## config.mk

```make
export PLATFORM = asap7
export DESIGN_NAME = muldiv_iter
export DESIGN_NICKNAME = d
export VERILOG_FILES = /design/src/rtl/muldiv_pkg.sv /design/src/rtl/muldiv_iter.sv
export SDC_FILE = /design/constraint.sdc
export NUM_CORES = 1
export LEC_CHECK = 0
export BUFFER_PORTS_ARGS = -buffer_cell BUFx4_ASAP7_75t_R
export CORE_AREA = 0.8 0.8 28.1 28.3
export CORNER = TC
export DETAILED_ROUTE_END_ITERATION = 6
export DIE_AREA = 0 0 28.9 29.1
export MAX_ROUTING_LAYER = M5
export PLACE_DENSITY = 0.76
export RECOVER_POWER = 100
export SLEW_MARGIN = 20
export SYNTH_ARGS = -nofsm -noshare
export SYNTH_HDL_FRONTEND = slang
export SYNTH_SLANG_ARGS = --single-unit
```

## constraint.sdc

```tcl
# times in ps, capacitances in fF
create_clock -name Clk -period 1706 [get_ports Clk]
set_input_delay 85.3 -clock Clk [delete_from_list [all_inputs] [get_ports Clk]]
set_output_delay 85.3 -clock Clk [all_outputs]
set_load 1 [all_outputs]
```

## src/rtl/muldiv_pkg.sv

```systemverilog
// Shared definitions for the iterative multiply/divide unit.
// Covers the op encoding, the FSM states and wide two's-complement helpers.
package muldiv_pkg;

  localparam logic [2:0] OP_MULTU = 3'b000;
  localparam logic [2:0] OP_MULT  = 3'b001;
  localparam logic [2:0] OP_DIVU  = 3'b010;
  localparam logic [2:0] OP_DIV   = 3'b011;
  localparam logic [2:0] OP_MADDU = 3'b100;
  localparam logic [2:0] OP_MADD  = 3'b101;
  localparam logic [2:0] OP_MSUBU = 3'b110;
  localparam logic [2:0] OP_MSUB  = 3'b111;

  // The helpers work on a fixed wide vector; callers zero-extend and truncate.
  localparam int MAXW = 128;

  typedef enum logic [1:0] {
    IDLE = 2'd0,
    CALC = 2'd1,
    FIX  = 2'd2
  } state_t;

  function automatic logic [MAXW-1:0] neg_f(input logic [MAXW-1:0] x);
    return ~x + MAXW'(1);
  endfunction

  function automatic logic [MAXW-1:0] abs_f(input logic [MAXW-1:0] x, input logic is_neg);
    return is_neg ? neg_f(x) : x;
  endfunction

endpackage

```

## src/rtl/muldiv_iter.sv

```systemverilog
// Iterative MIPS-style multiply/divide unit: WIDTH radix-2 steps, then one fix-up cycle.
// Shift-add multiply and restoring divide on magnitudes; signs and accumulation applied in FIX.
module muldiv_iter
  import muldiv_pkg::*;
#(
  parameter int WIDTH = 32
) (
  input  logic             Clk,
  input  logic             Rst,
  input  logic             Start,
  input  logic [2:0]       Op,
  input  logic [WIDTH-1:0] D1,
  input  logic [WIDTH-1:0] D2,
  input  logic             We,
  input  logic             HiLo,
  output logic             Busy,
  output logic             Done,
  output logic             DivZero,
  output logic [WIDTH-1:0] HI,
  output logic [WIDTH-1:0] LO
);

  localparam int CW = $clog2(WIDTH) + 1;
  localparam logic [CW-1:0] CNT_LAST = CW'(WIDTH - 1);

  state_t           state_q, state_d;
  logic [CW-1:0]    cnt_q, cnt_d;
  logic [2:0]       op_q, op_d;
  logic [WIDTH-1:0] d1_q, d1_d;
  logic [WIDTH-1:0] b_q, b_d;
  logic [WIDTH-1:0] wh_q, wh_d;
  logic [WIDTH-1:0] wl_q, wl_d;
  logic [WIDTH-1:0] acc_hi_q, acc_hi_d;
  logic [WIDTH-1:0] acc_lo_q, acc_lo_d;
  logic [WIDTH-1:0] hi_q, hi_d;
  logic [WIDTH-1:0] lo_q, lo_d;
  logic             neg_q, neg_d;
  logic             rneg_q, rneg_d;
  logic             dz_q, dz_d;
  logic             done_q, done_d;
  logic             divzero_q, divzero_d;

  logic             in_div, s1, s2;
  logic [WIDTH-1:0] mag1, mag2;
  logic [WIDTH:0]   mul_sum, div_shift, div_diff;
  logic             div_ok;
  logic             op_div;
  logic [2*WIDTH-1:0] prod, mac;
  logic [WIDTH-1:0] quo, rem;

  always_comb begin
    state_d   = state_q;
    cnt_d     = cnt_q;
    op_d      = op_q;
    d1_d      = d1_q;
    b_d       = b_q;
    wh_d      = wh_q;
    wl_d      = wl_q;
    acc_hi_d  = acc_hi_q;
    acc_lo_d  = acc_lo_q;
    hi_d      = hi_q;
    lo_d      = lo_q;
    neg_d     = neg_q;
    rneg_d    = rneg_q;
    dz_d      = dz_q;
    done_d    = 1'b0;
    divzero_d = divzero_q;

    in_div = ~Op[2] & Op[1];
    s1     = Op[0] & D1[WIDTH-1];
    s2     = Op[0] & D2[WIDTH-1];
    mag1   = WIDTH'(abs_f(MAXW'(D1), s1));
    mag2   = WIDTH'(abs_f(MAXW'(D2), s2));

    mul_sum   = {1'b0, wh_q} + (wl_q[0] ? {1'b0, b_q} : '0);
    div_shift = {wh_q, wl_q[WIDTH-1]};
    div_diff  = div_shift - {1'b0, b_q};
    div_ok    = ~div_diff[WIDTH];

    op_div = ~op_q[2] & op_q[1];
    prod   = neg_q ? (2*WIDTH)'(neg_f(MAXW'({wh_q, wl_q}))) : {wh_q, wl_q};
    mac    = op_q[1] ? ({acc_hi_q, acc_lo_q} - prod) : ({acc_hi_q, acc_lo_q} + prod);
    quo    = neg_q  ? WIDTH'(neg_f(MAXW'(wl_q))) : wl_q;
    rem    = rneg_q ? WIDTH'(neg_f(MAXW'(wh_q))) : wh_q;

    unique case (state_q)
      IDLE: begin
        if (Start) begin
          state_d   = CALC;
          cnt_d     = '0;
          op_d      = Op;
          d1_d      = D1;
          // Divide iterates the dividend through LO; multiply shifts the multiplier out of LO.
          b_d       = in_div ? mag2 : mag1;
          wl_d      = in_div ? mag1 : mag2;
          wh_d      = '0;
          acc_hi_d  = hi_q;
          acc_lo_d  = lo_q;
          neg_d     = s1 ^ s2;
          rneg_d    = s1;
          dz_d      = in_div & (D2 == '0);
          divzero_d = 1'b0;
        end else if (We) begin
          if (HiLo) hi_d = D1;
          else      lo_d = D1;
        end
      end
      CALC: begin
        if (op_div) begin
          wh_d = div_ok ? div_diff[WIDTH-1:0] : div_shift[WIDTH-1:0];
          wl_d = {wl_q[WIDTH-2:0], div_ok};
        end else begin
          wh_d = mul_sum[WIDTH:1];
          wl_d = {mul_sum[0], wl_q[WIDTH-1:1]};
        end
        cnt_d = cnt_q + CW'(1);
        if (cnt_q == CNT_LAST) state_d = FIX;
      end
      FIX: begin
        state_d   = IDLE;
        done_d    = 1'b1;
        divzero_d = dz_q;
        if (op_div) begin
          hi_d = dz_q ? d1_q : rem;
          lo_d = dz_q ? '1   : quo;
        end else if (op_q[2]) begin
          {hi_d, lo_d} = mac;
        end else begin
          {hi_d, lo_d} = prod;
        end
      end
      default: state_d = IDLE;
    endcase
  end

  always_ff @(posedge Clk) begin
    if (Rst) begin
      state_q   <= IDLE;
      cnt_q     <= '0;
      op_q      <= '0;
      d1_q      <= '0;
      b_q       <= '0;
      wh_q      <= '0;
      wl_q      <= '0;
      acc_hi_q  <= '0;
      acc_lo_q  <= '0;
      hi_q      <= '0;
      lo_q      <= '0;
      neg_q     <= 1'b0;
      rneg_q    <= 1'b0;
      dz_q      <= 1'b0;
      done_q    <= 1'b0;
      divzero_q <= 1'b0;
    end else begin
      state_q   <= state_d;
      cnt_q     <= cnt_d;
      op_q      <= op_d;
      d1_q      <= d1_d;
      b_q       <= b_d;
      wh_q      <= wh_d;
      wl_q      <= wl_d;
      acc_hi_q  <= acc_hi_d;
      acc_lo_q  <= acc_lo_d;
      hi_q      <= hi_d;
      lo_q      <= lo_d;
      neg_q     <= neg_d;
      rneg_q    <= rneg_d;
      dz_q      <= dz_d;
      done_q    <= done_d;
      divzero_q <= divzero_d;
    end
  end

  assign Busy    = (state_q != IDLE);
  assign Done    = done_q;
  assign DivZero = divzero_q;
  assign HI      = hi_q;
  assign LO      = lo_q;

endmodule

```

==> impl_metrics.json, run 1 <==
{
  "outcome": "complete, but fails checks",
  "violations": "slew limit",
  "diodes": 0,
  "worstSetupStartpoint": "neg_q",
  "synth_common_cells": "XNOR2x2 (369), NAND2x1 (329), AO21x1 (326), BUFx2 (304), DFFHQNx1 (271)",
  "hold_buffers": 0,
  "die_y_um": 29.1,
  "dr.pass1.iters": 5,
  "cts_tree": "done",
  "htreeDepth": 1,
  "timing.fmax_mhz": 1090,
  "clk_pin_slew_worst_paths_ps": 18,
  "grt_usage": 0.232,
  "critPathMaxStageDelay_ps": 129,
  "path_max_fanout": 68,
  "leakage_nw": 424,
  "critPathBufInv": 1,
  "core-area_sq_um": 744,
  "yosys-top-cells-area": "DFFHQNx1 (18%), XNOR2x2 (13%), OA211x2 (7.1%)",
  "rr_worst_depth": 16,
  "layout.cells.non_filler": 3912,
  "wl_m3_um": 5910,
  "port_buffers": 138,
  "drtIter0Drc": 1019,
  "grt_first_pass_wirelength_um": 18600,
  "reg2reg_to": "HI[20]",
  "drc": 0,
  "wl_um": 13100,
  "gp_congestion": 0.728,
  "period_share": 0.536,
  "wl_m4_um": 2320,
  "critical_path_class": "reg2reg",
  "worst-path-stages": 16,
  "async_flop_share": 0,
  "area_growth_pct": 2.30,
  "synth_seq_area_share": 0.179,
  "ys.flop_type": "DFFHQNx1",
  "clkSinkCount": 271,
  "ios": 139,
  "yosys.area.top_type": "DFFHQNx1",
  "avgSynthCellArea_sq_um": 0.117,
  "dp_cells": 3876,
  "cp_top_family": "compound AO/OA/AOI/OAI gates",
  "fin_crit_ps": 914,
  "ir_worst_vdd_v": 0.00157,
  "start_kind": "register",
  "hold_viol": 0,
  "cp_common_cell": "AO21x1",
  "cellPowerDensity_mw_per_mm2": 1690,
  "gr-total-overflow": 0,
  "netlist_area_sq_um": 441,
  "die_area_sq_um": 841,
  "grt_pass1_vias": 30300,
  "max-slew-margin-rel": -0.309,
  "cp-end-kind": "register",
  "final_net_count": 3722,
  "avgRoutedWirePerCell_um": 3.34,
  "die_width_um": 28.9,
  "critPathSlowestCell": "DFFHQNx1",
  "worst_pin_slew_ps": 419,
  "crit_chain": "XOR2x2 > BUFx2 > AOI221x1 > AO21x1 > OR5x1 > OR2x2 > OR3x1 > OR5x1 > AO21x1 > AO21x1 > AOI211x1 > AO21x1 > AO21x1 > XNOR2x2 > AO221x1 > AO32x1",
  "max-cap-violations": 0,
  "wl_m2_um": 4480,
  "cp.arrival_ps": 1000,
  "cts_root_buf": "BUFx8",
  "yosysMostFrequentCell": "XNOR2x2",
  "syn_nets": 3843,
  "postCtsSetupBuffers": 0,
  "cp.required_ps": 1791,
  "cts_resized": 0,
  "finalSetupViolCount": 0,
  "drive_gt1_frac": 0.421,
  "grt_max_degree": 92,
  "ant_nets": 0,
  "synth_largest_type_area_fraction": 0.179,
  "drv_slew": 190,
  "vias": 36500,
  "ff2ff_setup_slack_ps": 792,
  "synth_cell_type_count": 38,
  "whs_ps": 37.9,
  "r2r_start": "neg_q",
  "via_per_inst": 9.34,
  "rows": 101,
  "clk_latency_ps": 95,
  "initial_utilization": 0.593,
  "cts_max_path_buffers": 3,
  "cts_buffers": 19,
  "worstHoldPathType": "in2reg",
  "top_layer": "M5",
  "dpl.hpwl_um": 9780,
  "placed_cell_area_sq_um": 442,
  "rsz0062_at_grt": "false",
  "yosysWarnings": 1,
  "fillers": 4250,
  "crit_end": "HI[20]",
  "worst_clock_skew_ps": 10.8,
  "synth_cells": 3767,
  "fin_total_pwr_mw": 0.761,
  "fin_setup_tns_ps": 0,
  "stdcell_area_sq_um": 451,
  "synth-seq-cells": 271
}
flip-flops by register name (all words and copies together), names as in the netlist:
name      cells
HI           32
LO           32
acc_hi_q     32
acc_lo_q     32
b_q          32
d1_q         32
wh_q         32
wl_q         32
cnt_q         6
op_q          2
state_q       2
DivZero       1
Done          1
dz_q          1
neg_q         1
rneg_q        1
where the power goes:
part	switching, mW	internal, mW
combinational	0.183	0.178
clock	0.0793	0.0900
sequential	0.0254	0.205
total	0.287	0.473
layout make-up:
| type | instances | area (sq um) | area share |
|---|---|---|---|
| clock inverters | 7 | 1.33 | 0.00294 |
| repair buffers | 165 | 16.8 | 0.0372 |
| clock buffers | 27 | 7.09 | 0.0157 |
| well taps | 253 | 7.38 | 0.0164 |
| flip-flops and latches | 271 | 79.0 | 0.175 |
| inverters | 268 | 11.7 | 0.0260 |
| multi-input cells | 2921 | 328 | 0.727 |
metrics by stage:
step	worst slack, ps	util
detailed placement	890	0.595
floorplan	808	-
CTS	887	0.606
global route	774	0.607
finish	792	0.607
global placement	901	0.595
logic make-up after synthesis:
logic type	count (synthesis)	synth area share
buffers and inverters	575	0.0774
adders and majority gates	92	0.0280
and+or+nand+nor	1251	0.258
DFF	271	0.179
xor gates and xnor gates	435	0.158
AOI/OAI and AO/OA	1143	0.299
cell usage in the layout (no fill, tap or decap), drive strengths merged:
cell,count
NAND3,8
BUF,192
XNOR2,369
MAJ,88
AO21,326
AO31,24
XOR2,66
CKINVDC,2
INV,273
OR4,29
AOI21,49
OR5,8
DFFHQN,271
OAI22,16
OR3,144
OA21,163
OAI21,76
OA221,4
AO22,10
NAND2,329
AOI211,35
AO32,54
AND2,205
OA211,270
AND5,31
OA222,3
AOI221,10
OA22,17
AO221,70
AO222,4
AND3,147
OR2,121
NOR2,136
OA31,5
AND4,80
FA,4
NOR3,13
AOI22,7
worst min-delay path by stage:
stage	start	end	cells after the start
after floorplan	b_q[1]	b_q[1]	1
after global placement	cnt_q[5]	cnt_q[5]	2
after detailed placement	cnt_q[5]	cnt_q[5]	2
after CTS	Op[1]	op_q[1]	2
after global routing	Op[1]	op_q[1]	2
final	Op[1]	op_q[1]	2
routing by layer:
metal	track usage	up-vias
M5	0.0289	0
M3	0.339	3346
M1	-	13000
M2	0.429	19800
M7	-	-
M4	0.0787	337
M6	-	0
No activity file was read; power rests on OpenSTA's default activity.
==> inputs of run 2 (changes only) <==
Clock period 1706 ps to 920 ps, I/O delays scaled along.
==> impl_metrics.json, run 2 (same netlist as run 1, synthesis figures left out) <==
{
  "cp-end-kind": "register",
  "whs_ps": 4.60,
  "violations": "capacitance limit, slew limit",
  "critical_path_class": "reg2reg",
  "ant_nets": 0,
  "path_max_fanout": 17,
  "die_area_sq_um": 841,
  "drive_gt1_frac": 0.423,
  "dp_cells": 3883,
  "dpl.hpwl_um": 9780,
  "gr-total-overflow": 0,
  "max-cap-violations": 2,
  "drv_slew": 271,
  "rows": 101,
  "cts_root_buf": "BUFx8",
  "dpl_worst_slack_ps": 157,
  "worst_pin_slew_ps": 611,
  "area_growth_pct": 2.69,
  "setup_ws_ps": 139,
  "fin_crit_ps": 781,
  "core-area_sq_um": 744,
  "port_buffers": 138,
  "ios": 139,
  "clkSinkCount": 271,
  "ir_worst_vdd_v": 0.00294,
  "cts_resized": 0,
  "hold_viol": 0,
  "cp.arrival_ps": 856,
  "grt_first_pass_wirelength_um": 18700,
  "gp_congestion": 0.735,
  "final_common_cell": "XNOR2x2",
  "start_kind": "register",
  "layout.cells.non_filler": 3922,
  "die_width_um": 28.9,
  "period_share": 0.848,
  "die_y_um": 29.1,
  "grt_pass1_vias": 30300,
  "max-slew-margin-rel": -0.910,
  "via_per_inst": 9.44,
  "avgRoutedWirePerCell_um": 3.37,
  "fin_total_pwr_mw": 1.44,
  "grt_usage": 0.234,
  "leakage_nw": 427,
  "drtIter0Drc": 1179,
  "postCtsSetupBuffers": 0,
  "drc": 0,
  "dr.pass1.iters": 5,
  "rsz0062_at_grt": "false",
  "outcome": "complete, but fails checks",
  "finalSetupViolCount": 0,
  "fin_setup_tns_ps": 0,
  "grt_max_degree": 153,
  "cellPowerDensity_mw_per_mm2": 3190,
  "cts_buffers": 18,
  "cp.required_ps": 996,
  "clk_pin_slew_worst_paths_ps": 18,
  "cts_tree": "done",
  "cts_max_path_buffers": 3,
  "timing.fmax_mhz": 1280,
  "final_cell_mix": "XNOR2x2 (369), NAND2x1 (329), AO21x1 (326)",
  "vias": 37000,
  "htreeDepth": 1,
  "worstHoldPathType": "in2reg",
  "diodes": 0,
  "initial_utilization": 0.593,
  "final_net_count": 3733,
  "worst_clock_skew_ps": 10.1,
  "clk_latency_ps": 94,
  "wl_um": 13200
}
==> run 2: cell types whose count changed in the layout (fill, tap and decap cells not counted), sizes merged <==
cell | before | now
BUF | 192 | 204
INV | 273 | 271
==> run 2: cell type report <==
| cell class | count | area, sq um |
|---|---|---|
| fill | 4117 | 291 |
| clock buffer | 27 | 8.43 |
| tap | 253 | 7.38 |
| inverter | 268 | 11.7 |
| multi-input combinational | 2921 | 328 |
| sequential | 271 | 79.1 |
| clock inverter | 5 | 0.889 |
| timing repair buffer | 177 | 17.5 |
==> run 2: final timing paths <==
| kind | from | to | slack [ps] | cells past startpoint |
|---|---|---|---|---|
| min | D1[31] | d1_q[31] | 5 | 2 |
| max | wl_q[0] | HI[30] | 139 | 16 |
| max reg2reg | wl_q[0] | HI[30] | 139 | 16 |
| min reg2reg | HI[28] | HI[28] | 68 | 2 |
==> run 2: critical path: stages (launching register included) <==
cell and delay, ps:
DFFHQNx1 100, AND4x1 48, BUFx3 36, AND3x1 83, AND4x1 87, NOR2x1 26
OR4x1 49, AO21x1 33, OR2x2 29, OR3x1 35, OR4x1 43, OR5x1 47
OA211x2 43, OA21x2 26, XNOR2x2 27, NAND2x1 9, AO32x1 28
==> run 2: through the flow <==
| stage | util | instance area (sq um) |
|---|---|---|
| 2_1_floorplan | - | 441 |
| 3_3_place_gp | 0.596 | 443 |
| 3_5_place_dp | 0.596 | 443 |
| 4_1_cts | 0.609 | 453 |
| 5_1_grt | 0.609 | 453 |
| 6_report | 0.609 | 453 |
==> run 2: per-layer routing <==
metal | global-route usage | vias up | wire length (um)
M4 | 0.0700 | 354 | 2350
M1 | - | 13100 | -
M6 | - | 0 | 0
M3 | 0.344 | 3638 | 6060
M2 | 0.436 | 20000 | 4460
M5 | 0.0286 | 0 | 343
M7 | - | - | 0
==> run 2: power by group <==
part | internal (mW) | switching [mW]
Combinational | 0.331 | 0.344
Clock | 0.201 | 0.144
Sequential | 0.381 | 0.0443
Total | 0.912 | 0.532
==> run 2: timing repair <==
item,in CTS,in global routing
hold endpoints to repair,7,0
hold buffers,7,0
setup endpoints to repair,0,0
==> inputs of run 3 (changes only) <==
Settings changed: ABC_AREA set to 1, CORE_AREA 0.8 0.8 28.1 28.3 to 0.8 0.8 30.7 30.9, DIE_AREA 0 0 28.9 29.1 to 0 0 31.5 31.7.
Clock period 920 ps to 740 ps, I/O delays scaled along.
==> impl_metrics.json, run 3 <==
{
  "timing.fmax_mhz": 1420,
  "max-cap-violations": 0,
  "rsz0062_at_grt": "false",
  "ant_nets": 0,
  "wl_m4_um": 3000,
  "final_net_count": 5131,
  "ir_worst_vdd_v": 0.00255,
  "critical_path_class": "reg2reg",
  "drtIter0Drc": 945,
  "ff2ff_setup_slack_ps": 37,
  "die_y_um": 31.7,
  "outcome": "complete, but fails checks",
  "drive_gt1_frac": 0.233,
  "final_cell_mix": "INVx1 (679), NAND2x1 (603), NOR2x1 (537)",
  "worstHoldPathType": "in2reg",
  "netlist_area_sq_um": 529,
  "dpl_worst_slack_ps": 72.1,
  "worst_pin_slew_ps": 362,
  "finalSetupViolCount": 0,
  "hold_viol": 0,
  "area_growth_pct": 4.44,
  "leakage_nw": 504,
  "fillers": 5109,
  "ys.flop_type": "DFFHQNx1",
  "gp_congestion": 0.775,
  "setup_ws_ps": 37.5,
  "avgSynthCellArea_sq_um": 0.106,
  "worst_clock_skew_ps": 11.3,
  "grt_pass1_vias": 38700,
  "cellPowerDensity_mw_per_mm2": 3480,
  "drc": 0,
  "clkSinkCount": 271,
  "cts_buffers": 20,
  "synth_cell_type_count": 45,
  "cp-end-kind": "register",
  "yosysWarnings": 1,
  "clk_pin_slew_worst_paths_ps": 19,
  "path_max_fanout": 7,
  "grt_first_pass_wirelength_um": 23800,
  "reg2reg_to": "HI[20]",
  "yosys-top-cells-area": "DFFHQNx1 (15%), AOI21x1 (11%), NAND2x1 (9.9%)",
  "top_layer": "M5",
  "hold_path.startpoint": "Rst",
  "wl_m2_um": 5400,
  "gr-total-overflow": 0,
  "fin_setup_tns_ps": 0,
  "cts_tree": "done",
  "period_share": 0.949,
  "cp.required_ps": 821,
  "cts_max_path_buffers": 3,
  "vias": 45600,
  "diodes": 0,
  "synth_largest_type_area_fraction": 0.149,
  "dr.pass1.iters": 4,
  "syn_nets": 5086,
  "synth_cells": 5010,
  "violations": "slew limit",
  "clk_latency_ps": 98,
  "via_per_inst": 8.53,
  "wl_um": 16900,
  "max-slew-margin-rel": -0.131,
  "start_kind": "register",
  "die_width_um": 31.5,
  "ios": 139,
  "synth_common_cells": "INVx1 (685), NAND2x1 (600), NOR2x1 (535), AOI21x1 (514), AO21x1 (452)",
  "avgRoutedWirePerCell_um": 3.16,
  "cts_root_buf": "BUFx8",
  "synth-seq-cells": 271,
  "rr_worst_depth": 23,
  "port_buffers": 138,
  "htreeDepth": 1,
  "grt_usage": 0.255,
  "dpl.hpwl_um": 13300,
  "core-area_sq_um": 895,
  "die_area_sq_um": 999,
  "async_flop_share": 0,
  "hold-path-endpoint": "LO[5]",
  "drv_slew": 45,
  "grt_max_degree": 107,
  "cp.arrival_ps": 784,
  "fin_crit_ps": 703,
  "rows": 111,
  "yosysMostFrequentCell": "INVx1",
  "wl_m3_um": 7820,
  "synth_seq_area_share": 0.149,
  "yosys.area.top_type": "DFFHQNx1",
  "final_common_cell": "INVx1",
  "r2r_start": "wl_q[1]",
  "initial_utilization": 0.592,
  "min_path_cells": 2
}
[run 3: repair_timing]
item,CTS,global route
setup buffers,0,0
hold buffers,73,0
hold endpoints to repair,57,0
gates resized for setup,0,0
[run 3: per-layer routing]
| metal | GRT usage | vias up |
|---|---|---|
| M4 | 0.0821 | 423 |
| M2 | 0.441 | 24500 |
| M5 | 0.0482 | 0 |
| M7 | - | - |
| M6 | - | 0 |
| M1 | - | 16500 |
| M3 | 0.387 | 4141 |
[run 3: worst max path at each step]
stage | from | end | slack [ps] | cells after the start
after floorplan | wl_q[0] | wh_q[26] | 80 | 22
after global routing | wl_q[1] | HI[31] | 21 | 21
final | wl_q[1] | HI[20] | 37 | 23
after CTS | wl_q[0] | wh_q[26] | 73 | 19
after global placement | wh_q[2] | HI[29] | 72 | 23
after detailed placement | wh_q[2] | HI[29] | 72 | 23
[run 3: through the flow]
stage                      util  cells  power [mW]  hold WS, ps  cell area [sq um]
after floorplan               -   5010        1.33         47.8                529
after global placement    0.601   5234        1.46         58.0                538
after detailed placement  0.602   5236        1.47         58.1                538
after CTS                 0.618   5345        1.90         1.14                553
after global routing      0.618   5347        1.96         1.08                553
final                     0.618   5347        1.93         2.31                553
[run 3: cell families after synthesis]
kind of cell | count (synthesis) | synth area share
AO/OA/AOI/OAI | 1860 | 0.384
XOR/XNOR | 231 | 0.0701
adder cells (fa/ha/maj) | 9 | 0.00278
buffers and inverters | 956 | 0.0955
flip-flops | 271 | 0.149
AND/OR/NAND/NOR | 1683 | 0.298
[run 3: power breakdown]
group          leakage (nW)  internal, mW  total (mW)  switching [mW]
sequential             60.5         0.478       0.520          0.0426
clock                  14.1         0.251       0.441           0.190
combinational           429         0.366       0.965           0.598
total                   504          1.09        1.93           0.831
[run 3: worst max-delay path, stage by stage, from the launching register on]
cell      delay (ps)
DFFHQNx1          73
NAND2x2           34
NOR2x1            47
NAND2x1           54
NOR2x2            46
NAND2x2           45
OAI21x1           22
NOR2x1            29
OAI21x1           20
AOI21x1           33
INVx1             31
NAND2x1           20
NOR2x1            19
NAND2x1           24
NOR2x1            25
INVx1             21
NOR2x1            21
NAND2x1           21
NAND2x1           17
NOR2x1            15
AOI21x1           12
AOI21x1           20
OAI21x1           12
AOI21x1           17
[run 3: layout make-up]
class | instances | area, sq um | share of cell area
clock buffers | 30 | 8.62 | 0.0156
clock inverters | 6 | 0.729 | 0.00132
inverters | 704 | 31.2 | 0.0565
multi-input cells | 3783 | 399 | 0.722
flip-flops and latches | 271 | 79.0 | 0.143
well taps | 278 | 8.11 | 0.0147
repair buffers | 275 | 25.8 | 0.0466
